==> src/rtl/floor_call_panel_pkg.sv <==
// Shared types and constants for the floor call panel: floor numbering,
// pending-call map, travel direction and panel FSM states.
// No logic; imported by the interface, the selector and the panel top.
package elevator_pkg;

    localparam int NUM_FLOORS = 8;
    localparam int FLOOR_W    = $clog2(NUM_FLOORS);

    typedef logic [FLOOR_W-1:0]    floor_t;
    typedef logic [NUM_FLOORS-1:0] floor_map_t;

    // The car controller reads floor 0 as "no request".
    localparam floor_t FLOOR_NONE = '0;

    typedef enum logic {
        DIR_UP,
        DIR_DOWN
    } dir_t;

    typedef enum logic [1:0] {
        IDLE,
        SELECT,
        WAIT_ACK,
        WAIT_DONE
    } panel_state_t;

    // One-hot map with only floor f set.
    function automatic floor_map_t floor_bit(input floor_t f);
        return floor_map_t'(1) << f;
    endfunction

endpackage

==> src/rtl/floor_call_panel_call_select.sv <==
// Purpose: picks the next floor to serve from the pending map, sweep order.
// Latency: purely combinational.
// Backpressure: none; the panel samples the result only in its SELECT state.
// Ports: i_lamp (pending map), i_out_floor (car position), i_dir (current sweep)
//        -> o_target, o_found, o_new_dir (sweep after a possible reversal),
//           o_here (the only pending call is at the car's floor).
module call_select
    import elevator_pkg::*;
(
    input  floor_map_t i_lamp,
    input  floor_t     i_out_floor,
    input  dir_t       i_dir,
    output floor_t     o_target,
    output logic       o_found,
    output dir_t       o_new_dir,
    output logic       o_here
);

    logic   w_above_found;
    logic   w_below_found;
    floor_t w_above;
    floor_t w_below;

    // Nearest pending floor strictly above and strictly below the car.
    // Descending scan leaves the lowest hit above; ascending leaves the highest below.
    always_comb begin
        w_above_found = 1'b0;
        w_above       = FLOOR_NONE;
        for (int i = NUM_FLOORS - 1; i >= 1; i--) begin
            if (i_lamp[i] && (floor_t'(i) > i_out_floor)) begin
                w_above_found = 1'b1;
                w_above       = floor_t'(i);
            end
        end
        w_below_found = 1'b0;
        w_below       = FLOOR_NONE;
        for (int i = 1; i < NUM_FLOORS; i++) begin
            if (i_lamp[i] && (floor_t'(i) < i_out_floor)) begin
                w_below_found = 1'b1;
                w_below       = floor_t'(i);
            end
        end
    end

    always_comb begin
        o_here    = (i_lamp == floor_bit(i_out_floor));
        o_found   = 1'b0;
        o_target  = FLOOR_NONE;
        o_new_dir = i_dir;
        if (i_dir == DIR_UP) begin
            if (w_above_found) begin
                o_found  = 1'b1;
                o_target = w_above;
            end else if (w_below_found) begin
                o_found   = 1'b1;
                o_target  = w_below;
                o_new_dir = DIR_DOWN;
            end
        end else begin
            if (w_below_found) begin
                o_found  = 1'b1;
                o_target = w_below;
            end else if (w_above_found) begin
                o_found   = 1'b1;
                o_target  = w_above;
                o_new_dir = DIR_UP;
            end
        end
    end

endmodule

==> config.mk <==
export PLATFORM = asap7
export DESIGN_NAME = call_select
export DESIGN_NICKNAME = d
export VERILOG_FILES = /design/src/rtl/floor_call_panel_pkg.sv /design/src/rtl/floor_call_panel_call_select.sv
export SDC_FILE = /design/constraint.sdc
export NUM_CORES = 1
export LEC_CHECK = 0
export ABC_AREA = 1
export BUFFER_PORTS_ARGS = -buffer_cell BUFx3_ASAP7_75t_R
export CAP_MARGIN = 40
export CORE_MARGIN = 1.5
export CORE_UTILIZATION = 62
export CORNER = WC
export DETAILED_ROUTE_END_ITERATION = 16
export PLACE_DENSITY = 0.91
export SLEW_MARGIN = 20
export SYNTH_ARGS = -nofsm -noshare
export SYNTH_HDL_FRONTEND = slang
export SYNTH_SLANG_ARGS = --single-unit
==> constraint.sdc <==
# times in ps, capacitances in fF
create_clock -name vclk -period 640
set_input_delay 64 -clock vclk [all_inputs]
set_output_delay 64 -clock vclk [all_outputs]
set_load 1 [all_outputs]
After elaboration in Yosys (flattened, before gate mapping). Index checks and enable logic that the tools add are counted.

Flip-flop bits (word level): 0. Input bits: 12. Word-level logic and storage cells: 68.

$lt $le $gt $ge: 13. Equal/unequal tests: 1. Shift-type cells: 1. Multiplexer cells: 40. Reduce and logical (&&, ||, !) cells: 13.

Operator list (count): 2-to-1 mux 3 bit (17); 2-to-1 mux 1 bit (23); logical AND 1 bit (13); greater-than comparator 3 bit, first input constant (4); less-than comparator 3 bit, first input constant (3); equality test 8 bit (1); left shift 1 x 3 -> 8 bit, first input constant (1); greater-than comparator 2 x 3 -> 1 bit, first input constant (2); less-than comparator 2 x 3 -> 1 bit, first input constant (2); greater-than comparator 1 x 3 -> 1 bit, first input constant (1); less-than comparator 1 x 3 -> 1 bit, first input constant (1).

Logic depth before layout (Yosys ltp). Gate-level depths: netlist of run 1.

Word-level depth: 12. Gate-level depth with buffers: 10. Gate-level depth less buffers: 9.

Least setup slack after synthesis of run 1. Ideal clock, no wire load.

Kind: input to output. From: input i_out_floor[2]. To: output o_new_dir. Arrival time: 310.3 ps. Data required time: 576.0 ps. Path slack: 265.7 ps. Stages: 9. Path buffers: 1. Path through: BUFx12f -> NAND2x2 -> INVx3 -> OA21x2 -> NAND2x2 -> NOR2x2 -> INVx3 -> OAI21x1 -> AND2x4.

Cells in the longest elaborated chain, start to end: 12.

RTL lines: start: declaration (line floor_call_panel_call_select.sv:11) `input floor_t i_out_floor,`; greater-than comparator 3 bit (line floor_call_panel_call_select.sv:30) `if (i_lamp[i] && (floor_t'(i) > i_out_floor)) begin`; logical AND 1 bit (line floor_call_panel_call_select.sv:30); 2-to-1 mux 1 bit (7 in series) (line floor_call_panel_call_select.sv:30); 2-to-1 mux 1 bit (line floor_call_panel_call_select.sv:63) `end else if (w_above_found) begin`; 2-to-1 mux 1 bit (line floor_call_panel_call_select.sv:60) `if (w_below_found) begin`; 2-to-1 mux 1 bit (*) (line floor_call_panel_call_select.sv:50) `if (i_dir == DIR_UP) begin`; end: declaration (line floor_call_panel_call_select.sv:15) `output dir_t o_new_dir,`.

Mark *: on every way between the ends. The rest lies on a longest branch, timed or not.

Worst setup path in the final report of run 1. Same ends and word-level chain as after synthesis.

==> metrics.md, run 1 <==
| Metric | Value |
|---|---|
| Most frequent cells in the layout | 18 x BUFx3, 11 x NOR2x1, 11 x OAI21x1 |
| DR vias/cell | 5.99 |
| Number of setup buffers added after CTS | 0 |
| Placeable Area | 15.1 sq um |
| Leak | 125 nW |
| TNS Setup | 0 ps |
| Tcrit/Tclk final | 69.4% |
| Critical Path Start Type | input pin |
| First-pass GRT wire length | 331 um |
| Fin nets | 120 |
| Wirelength, routed | 203 um |
| Worst path max stage delay | 52 ps |
| Fin. max-slew vios | 0 |
| Worst hold slack | 200 ps |
| Die H | 7.01 um |
| Maximum clock rate | 2.25 GHz |
| Setup CP Type | input pin to primary output |
| Synth area leaders | OAI21x1 13%, NAND2x2 10%, NOR2x1 9.6% |
| Row count | 14 |
| Post-Synthesis Mean Instance Area | 0.110 sq um |
| WL/cell | 1.51 um |
| Initial core utilization | 66.1% |
| Post-synth top area cell | OAI21x1 |
| Critical Path Source | i_out_floor[2] |
| Post-synth top area share | 12.8% |
| Cell area after synthesis | 9.99 sq um |
| Period minus WS final | 444 ps |
| Fin. Hold Viols | 0 |
| Antenna viol nets, final | 0 |
| Share of cells above drive strength 1 | 43.4% |
| Final Instance Area | 11.7 sq um |
| # fillers | 103 |
| Residual DRC | 0 |
| Hold Path End | o_target[1] |
| IO Count | 18 |
| Pwr dens | 1380 nW/um^2 |
| Net Switching | 9.16 uW |
| Post-synth cell types | 29 |
| Overflow after GRT | 0 |
| Sequential standard cell area | 0 sq um |
| Comb power frac | 100.0% |
| Die area | 49.2 sq um |
| GP Congestion | 0.500 |
| HP Class | input pin to primary output |
| Max-cap violation count | 0 |
| Fin cells | 134 |
| Synth-to-layout area growth | 17.2% |
| Power share of the clock group | 0% |
| Commonest non-fill, non-tap cell in the layout | BUFx3 |
| Outcome | completed |
| Starting DRT DRC Count | 19 |
| Sw Ratio | 56.7% |
| Maximum VDD drop | 289 uV |
| Syn_nets | 103 |
| N_diodes | 0 |
| Cell-internal power | 6.87 uW |
| FFs & Latches | 0 |
| Hold_sp | i_dir |
| Largest net degree at the start of global routing | 10 |
| Hold Path Depth | 4 |
| CP Cell Sequence | BUFx3, INVx8, AND3x1, NOR2x1, NAND2x2, NOR2x2, INVx3, OAI21x1, AND2x4, BUFx3 |
| M4 WL | 14 um |
| Resize count post-CTS | 0 |
| Synth warn | 1 |
| Seq/Total Area, Yosys | 0% |
| RSZ-0062 raised after global routing | no |
| Buffers on Ports | 18 |
| Critical path endpoint category | primary output |
| DP Area | 11.7 sq um |
| DRT M2 WL | 68 um |
| CP max FO | 7 |
| Max-slew headroom | 75.3% |
| Reg power frac | 0% |
| Layout clock buffers | 0 |
| Cell count after synthesis | 91 |
| WL M3 | 111 um |
| Die W | 7.01 um |
| Final setup violation count | 0 |
| Post-Place Cells | 134 |
| Via count | 803 |
| Worst-margin pin slew | 79.1 ps |
| Post-DP HPWL | 188 um |
| All-Layer GR Usage | 4.94% |
| CP max-delay cell | AND3x1 |
| CP required | 576 ps |
| CTS Hold Buffers Added | 0 |
| Vias in the first global route | 776 |
| CP arrival | 380 ps |
| Pre-Repair DR Iteration Count | 2 |
| Crit path top cell by count | BUFx3 |
[layer usage]
| metal | up-vias | GRT usage [%] | part of all wire (%) |
|---|---|---|---|
| M1 | 328 | - | - |
| M2 | 420 | 9.66 | 33 |
| M3 | 46 | 11.8 | 55 |
| M4 | 9 | 1.01 | 6.9 |
| M5 | 0 | 1.03 | 3.9 |
| M6 | 0 | 0 | 0 |
| M7 | - | 0 | 0 |
[final cells by class]
class | instances | area, sq um | share of cell area [%]
multi-input cells | 72 | 8.31 | 71.0
repair buffers | 18 | 1.57 | 13.4
inverters | 16 | 1.01 | 8.59
well taps | 28 | 0.816 | 6.97
[power by group through the flow]
stage                     registers (mW)  clock network (mW)  logic, mW
after floorplan                        0                   0     0.0127
after global routing                   0                   0     0.0169
after detailed placement               0                   0     0.0162
after global placement                 0                   0     0.0159
final                                  0                   0     0.0161
after CTS                              0                   0     0.0162
[metrics by stage]
step | utilization, % | total power [mW] | worst slack (ps)
2_1_floorplan | - | 0.0127 | 266
3_3_place_gp | 77.5 | 0.0159 | 205
3_5_place_dp | 77.5 | 0.0162 | 198
4_1_cts | 77.5 | 0.0162 | 198
5_1_grt | 77.5 | 0.0169 | 185
6_report | 77.5 | 0.0161 | 196
[how the worst max path moves through the flow]
stage and endpoint:
2_1_floorplan o_new_dir, 3_3_place_gp o_new_dir, 3_5_place_dp o_new_dir, 4_1_cts o_new_dir
5_1_grt o_new_dir, 6_report o_new_dir
[cells in the mapped netlist]
master	count
OAI22x1	3
NOR2x1	11
INVx5	2
AND3x1	2
NAND2x1	8
NAND3x1	1
OA21x2	1
OR3x2	1
AOI211x1	3
BUFx12f	2
XOR2x2	1
AOI21x1	7
INVx8	1
NOR2x2	4
AND2x2	3
AOI22x1	1
INVx3	2
AND2x4	1
XNOR2x2	1
AND4x1	1
OR2x2	1
NAND2x2	7
OR3x1	1
INVx1	9
OAI21x1	11
OA211x2	1
BUFx6f	1
AO21x1	2
INVx2	2
[worst max-delay path: cells and delay by family]
kind	cells	cell delay [ps]
buffers and inverters	4	103
AND/OR/NAND/NOR	5	188
AO/OA/AOI/OAI	1	22
[logic make-up (layout without fill, tap and decap cells)]
| family | Yosys count | after routing | share of synthesized area (%) |
|---|---|---|---|
| AOI/OAI and AO/OA | 29 | 29 | 36.1 |
| buffers and inverters | 19 | 34 | 16.8 |
| xor gates and xnor gates | 2 | 2 | 3.21 |
| and+or+nand+nor | 41 | 41 | 43.9 |
No activity file was read; power rests on OpenSTA's default activity.
==> inputs of run 2 (changes only) <==
ABC_AREA = 0   (was 1)
CORE_AREA = 1.5 1.5 5.6 5.8   (was unset)
CORE_MARGIN = unset   (was 1.5)
CORE_UTILIZATION = unset   (was 62)
DIE_AREA = 0 0 7.1 7.3   (was unset)
PLACE_DENSITY = 0.83   (was 0.91)
clock period = 449 ps   (was 640 ps; I/O delays follow)
==> run 2 against run 1 <==
Total power rose by 32%. Sequential share of layout area unchanged. Combinational power rose by 32%. Critical path type unchanged. First-iteration DRC count grew to 3.8 times the previous value. Critical path depth down 2. Hold slack lost 29 ps. Final cell count increased by 5.2%. Die area increased by 5.4%.
==> metrics.md, run 2 <==
| Metric | Value |
|---|---|
| Outcome | completed |
| FFs & Latches | 0 |
| Commonest non-fill, non-tap cell in the layout | BUFx3 |
| Most frequent cells in the layout | 18 x BUFx3, 15 x AO21x1, 12 x INVx1 |
| DP Area | 11.1 sq um |
| CP Cell Sequence | BUFx3, BUFx2, AO21x1, AO22x1, AO21x1, AO21x1, MAJx2, BUFx3 |
| N_diodes | 0 |
| Cell count after synthesis | 95 |
| First-pass GRT wire length | 353 um |
| Largest family of logic cells by synthesized area | compound AO/OA/AOI/OAI gates |
| Crit path top cell by count | AO21x1 |
| Worst hold slack | 170 ps |
| Critical path endpoint category | primary output |
| DR vias/cell | 6.79 |
| Synth-to-layout area growth | 22.9% |
| Row count | 15 |
| WL/cell | 1.50 um |
| Maximum VDD drop | 534 uV |
| Final Instance Area | 11.1 sq um |
| GP Congestion | 0.477 |
| Fin cells | 141 |
| HP Class | input pin to primary output |
| Post-synth top area share | 14.5% |
| Cell family with most CP delay | compound AO/OA/AOI/OAI gates |
| Synth area leaders | AO21x1 14%, OR2x2 6.8%, INVx1 5.8% |
| CTS Hold Buffers Added | 0 |
| Tcrit/Tclk final | 93.9% |
| Pwr dens | 1910 nW/um^2 |
| Die W | 7.10 um |
| TNS Setup | 0 ps |
| Overflow after GRT | 0 |
| Maximum clock rate | 2.37 GHz |
| Setup CP Type | input pin to primary output |
| Post-synth top area cell | AO21x1 |
| Worst path bufs/invs | 3 |
| CP required | 404 ps |
| CP arrival | 377 ps |
| Die H | 7.30 um |
| Post-Place Cells | 141 |
| Top-count cell post-synth | AO21x1 |
| Leak | 118 nW |
| Worst-margin pin slew | 69.9 ps |
| Post-synthesis xor/xnor area fraction | 0% |
| Initial core utilization | 55.2% |
| Final setup violation count | 0 |
| Compound-Gate Fraction of Synth Area | 51.4% |
| Buffers on Ports | 18 |
| Adder-cell area share of the yosys netlist | 1.45% |
| Max-cap violation count | 0 |
| Seq/Total Area, Yosys | 0% |
| Pre-Repair DR Iteration Count | 4 |
| Largest net degree at the start of global routing | 14 |
| IO Count | 18 |
| Fin nets | 125 |
| Wirelength, routed | 212 um |
| Residual DRC | 0 |
| RSZ-0062 raised after global routing | no |
| Fin. Hold Viols | 0 |
| Critical Path Start Type | input pin |
| Layout clock buffers | 0 |
| All-Layer GR Usage | 4.93% |
| Cell area after synthesis | 9.05 sq um |
| Starting DRT DRC Count | 72 |
| Antenna viol nets, final | 0 |
| Post-synth cell types | 29 |
| Fin. max-slew vios | 0 |
| Share of cells above drive strength 1 | 46.8% |
| Simple-gate share of the synthesized area | 31.9% |
| Die area | 51.8 sq um |
| Vias in the first global route | 877 |
| Max-slew headroom | 78.2% |
| Synth warn | 1 |
| Via count | 958 |
| Synth cell count leaders | 15 x AO21x1, 12 x INVx1, 7 x OR2x2 |
| Post-Synthesis Mean Instance Area | 0.0953 sq um |
| Placeable Area | 16.4 sq um |
| CP max FO | 11 |
| Worst path max stage delay | 53 ps |
| Post-DP HPWL | 180 um |
| CP max-delay cell | BUFx2 |
| Syn_nets | 107 |
| Resize count post-CTS | 0 |
| Period minus WS final | 422 ps |
| Number of setup buffers added after CTS | 0 |
| Sequential standard cell area | 0 sq um |
## run 2: cell types whose count changed after synthesis, moves of 6 or more
cell,change
OAI21x1,-11
AO21x1,+13
NOR2x1,-7
NAND2x2,-6
OR2x2,+6
## run 2: power breakdown
| group | leakage, nW | internal, mW | switching [mW] |
|---|---|---|---|
| Combinational | 118 | 0.0113 | 0.00987 |
| Sequential | 0 | 0 | 0 |
| Clock | 0 | 0 | 0 |
## run 2: cell families (layout without fill, tap and decap cells)
| kind of cell | Yosys count | count (layout) |
|---|---|---|
| simple gates | 31 | 31 |
| compound gates | 42 | 42 |
| fa+ha+maj | 1 | 1 |
| buf+inv | 21 | 37 |
## run 2: worst paths after layout
check	startpoint	end	slack (ps)	depth (start not counted)
worst min-delay path	i_dir	o_new_dir	170	3
worst max-delay path	i_out_floor[1]	o_new_dir	27	8
## run 2: cell type report
class / instances / area [sq um]
Inverter: 14 / 0.642
Tap cell: 30 / 0.875
Timing Repair Buffer: 23 / 1.94
Multi-Input combinational cell: 74 / 7.67
Fill cell: 95 / 5.28
## run 2: stage by stage
step / total power, mW / utilization [%] / setup WS [ps]
2_1_floorplan: 0.0156 / - / 91.5
3_3_place_gp: 0.0209 / 67.8 / 34.1
3_5_place_dp: 0.0212 / 67.8 / 28.7
4_1_cts: 0.0212 / 67.8 / 29.1
5_1_grt: 0.0222 / 67.8 / 18.8
6_report: 0.0213 / 67.8 / 27.4
## run 2: per-layer routing
metal | wire length, um | share of wire [%] | global-route usage [%]
M2 | 76 | 36 | 11.4
M3 | 104 | 49 | 10.2
M4 | 16 | 7.5 | 0.406
M5 | 14 | 6.6 | 1.70
M6 | 0 | 0 | 0
M7 | 0 | 0 | 0
## run 2: tightest hold or removal path: cells and delay by family
family	cells	cell delay (ps)
buffers and inverters	2	48
adders and majority gates	1	33
==> inputs of run 3 (changes only) <==
ABC_AREA = 1   (was 0)
CAP_MARGIN = 20   (was 40)
CORE_AREA = unset   (was 1.5 1.5 5.6 5.8)
CORE_MARGIN = 1.5   (was unset)
CORE_UTILIZATION = 58   (was unset)
DIE_AREA = unset   (was 0 0 7.1 7.3)
PLACE_DENSITY = 0.86   (was 0.83)
==> run 3 against run 2 <==
Total power increased by 6.8%. Critical path depth up 3. Largest cell class unchanged. Flip-flop and latch count unchanged. Critical endpoint unchanged. Global-route usage shrank 0.26 points. Final cell count down 5.0%. Worst setup slack improved by 17 ps. Routed wire length fell by 11%. Maximum frequency is 4.2% higher.
==> metrics.md, run 3 (synthesis results as in run 1) <==
| Metric | Value |
|---|---|
| Share of cells above drive strength 1 | 43.4% |
| Crit path top cell by count | NAND2x2 |
| Most frequent cells in the layout | 18 x BUFx3, 11 x NOR2x1, 11 x OAI21x1 |
| M4 WL | 11 um |
| Leak | 125 nW |
| CP arrival | 360 ps |
| Die W | 7.15 um |
| Sequential standard cell area | 0 sq um |
| Residual DRC | 0 |
| CP max-delay cell | NAND2x2 |
| Number of setup buffers added after CTS | 0 |
| Period minus WS final | 405 ps |
| Worst-margin pin slew | 79.9 ps |
| Via count | 762 |
| Hold Path End | o_target[1] |
| IO Count | 18 |
| Layout clock buffers | 0 |
| CP required | 404 ps |
| Die area | 51.1 sq um |
| Max-slew headroom | 75.0% |
| Critical Path Source | i_out_floor[2] |
| Placeable Area | 15.5 sq um |
| TNS Setup | 0 ps |
| GP Congestion | 0.524 |
| CTS Hold Buffers Added | 0 |
| Vias in the first global route | 788 |
| Starting DRT DRC Count | 8 |
| Pre-Repair DR Iteration Count | 2 |
| Fin nets | 120 |
| Worst path max stage delay | 47 ps |
| WL M3 | 97 um |
| Critical Path Start Type | input pin |
| N_diodes | 0 |
| Largest net degree at the start of global routing | 10 |
| Commonest non-fill, non-tap cell in the layout | BUFx3 |
| Antenna viol nets, final | 0 |
| Post-DP HPWL | 174 um |
| CP max FO | 7 |
| CP Cell Sequence | BUFx3, NAND2x2, INVx3, NAND2x2, NAND2x2, NOR2x2, INVx2, NOR2x2, OAI21x1, AND2x4, BUFx3 |
| Die H | 7.15 um |
| Outcome | completed |
| Critical path endpoint category | primary output |
| Final Instance Area | 11.7 sq um |
| Final setup violation count | 0 |
| Maximum VDD drop | 433 uV |
| Fin. Hold Viols | 0 |
| Multi-input gate area | 8.31 sq um |
| Pwr Total | 22.7 uW |
| HP Class | input pin to primary output |
| Row count | 14 |
| FFs & Latches | 0 |
| Overflow after GRT | 0 |
| Fin. max-slew vios | 0 |
| Pwr dens | 1940 nW/um^2 |
| DP Area | 11.7 sq um |
| Hold_sp | i_dir |
| Initial core utilization | 64.4% |
| Buffers on Ports | 18 |
| # fillers | 97 |
| Tcrit/Tclk final | 90.1% |
| DR vias/cell | 5.69 |
| WL/cell | 1.40 um |
| Maximum clock rate | 2.47 GHz |
| Final core occ | 75.5% |
| DRT M2 WL | 67 um |
| First-pass GRT wire length | 327 um |
| Setup CP Type | input pin to primary output |
| Resize count post-CTS | 0 |
| Wirelength, routed | 188 um |
| Hold Path Depth | 4 |
| Max-cap violation count | 0 |
| Synth-to-layout area growth | 17.2% |
| RSZ-0062 raised after global routing | no |
| All-Layer GR Usage | 4.68% |
[run 3: changes by cell type in the layout (fill, tap and decap cells not counted), sizes merged, moves of 5 or more]
cell | previous run | this run
AO21 | 17 | 2
BUF | 23 | 18
NAND2 | 6 | 15
NOR2 | 4 | 15
OAI21 | 0 | 11
OR2 | 7 | 1
[run 3: how the worst max path moves through the flow]
stage	depth (start not counted)	end	slack (ps)
6_report	11	o_new_dir	44
3_5_place_dp	11	o_new_dir	45
2_1_floorplan	9	o_new_dir	113
5_1_grt	11	o_new_dir	28
3_3_place_gp	10	o_new_dir	50
4_1_cts	11	o_new_dir	44
[run 3: critical path, delay by kind of cell]
family	cells	cell delay, ps
AOI/OAI and AO/OA	1	26
and+or+nand+nor	6	177
buffers and inverters	4	108
[run 3: metrics by stage]
step           std cells  setup slack [ps]  hold slack (ps)
6_report             134              44.4              162
5_1_grt              134              28.2              165
4_1_cts              134              44.2              162
3_5_place_dp         134              45.2              162
3_3_place_gp         134              50.0              161
2_1_floorplan         91               113              110
[run 3: cell type report]
cell class                 instances  share of cell area [%]
timing repair buffer              18                    13.4
inverter                          16                    8.59
multi-input combinational         72                    71.0
tap                               28                    6.97
[run 3: report_power, final]
part / internal, mW / leakage, nW / switching [mW]
Sequential: 0 / 0 / 0
Combinational: 0.00979 / 125 / 0.0128
Clock: 0 / 0 / 0
Total: 0.00979 / 125 / 0.0128
[run 3: metal layers]
metal  share of wire (%)  global-route usage (%)  vias up
M1                     -                       -      328
M5                   6.4                    1.43        0
M6                     0                       0        0
M4                   5.9                   0.743       10
M7                     0                       0        -
M2                    36                    9.86      390
M3                    52                    10.3       34
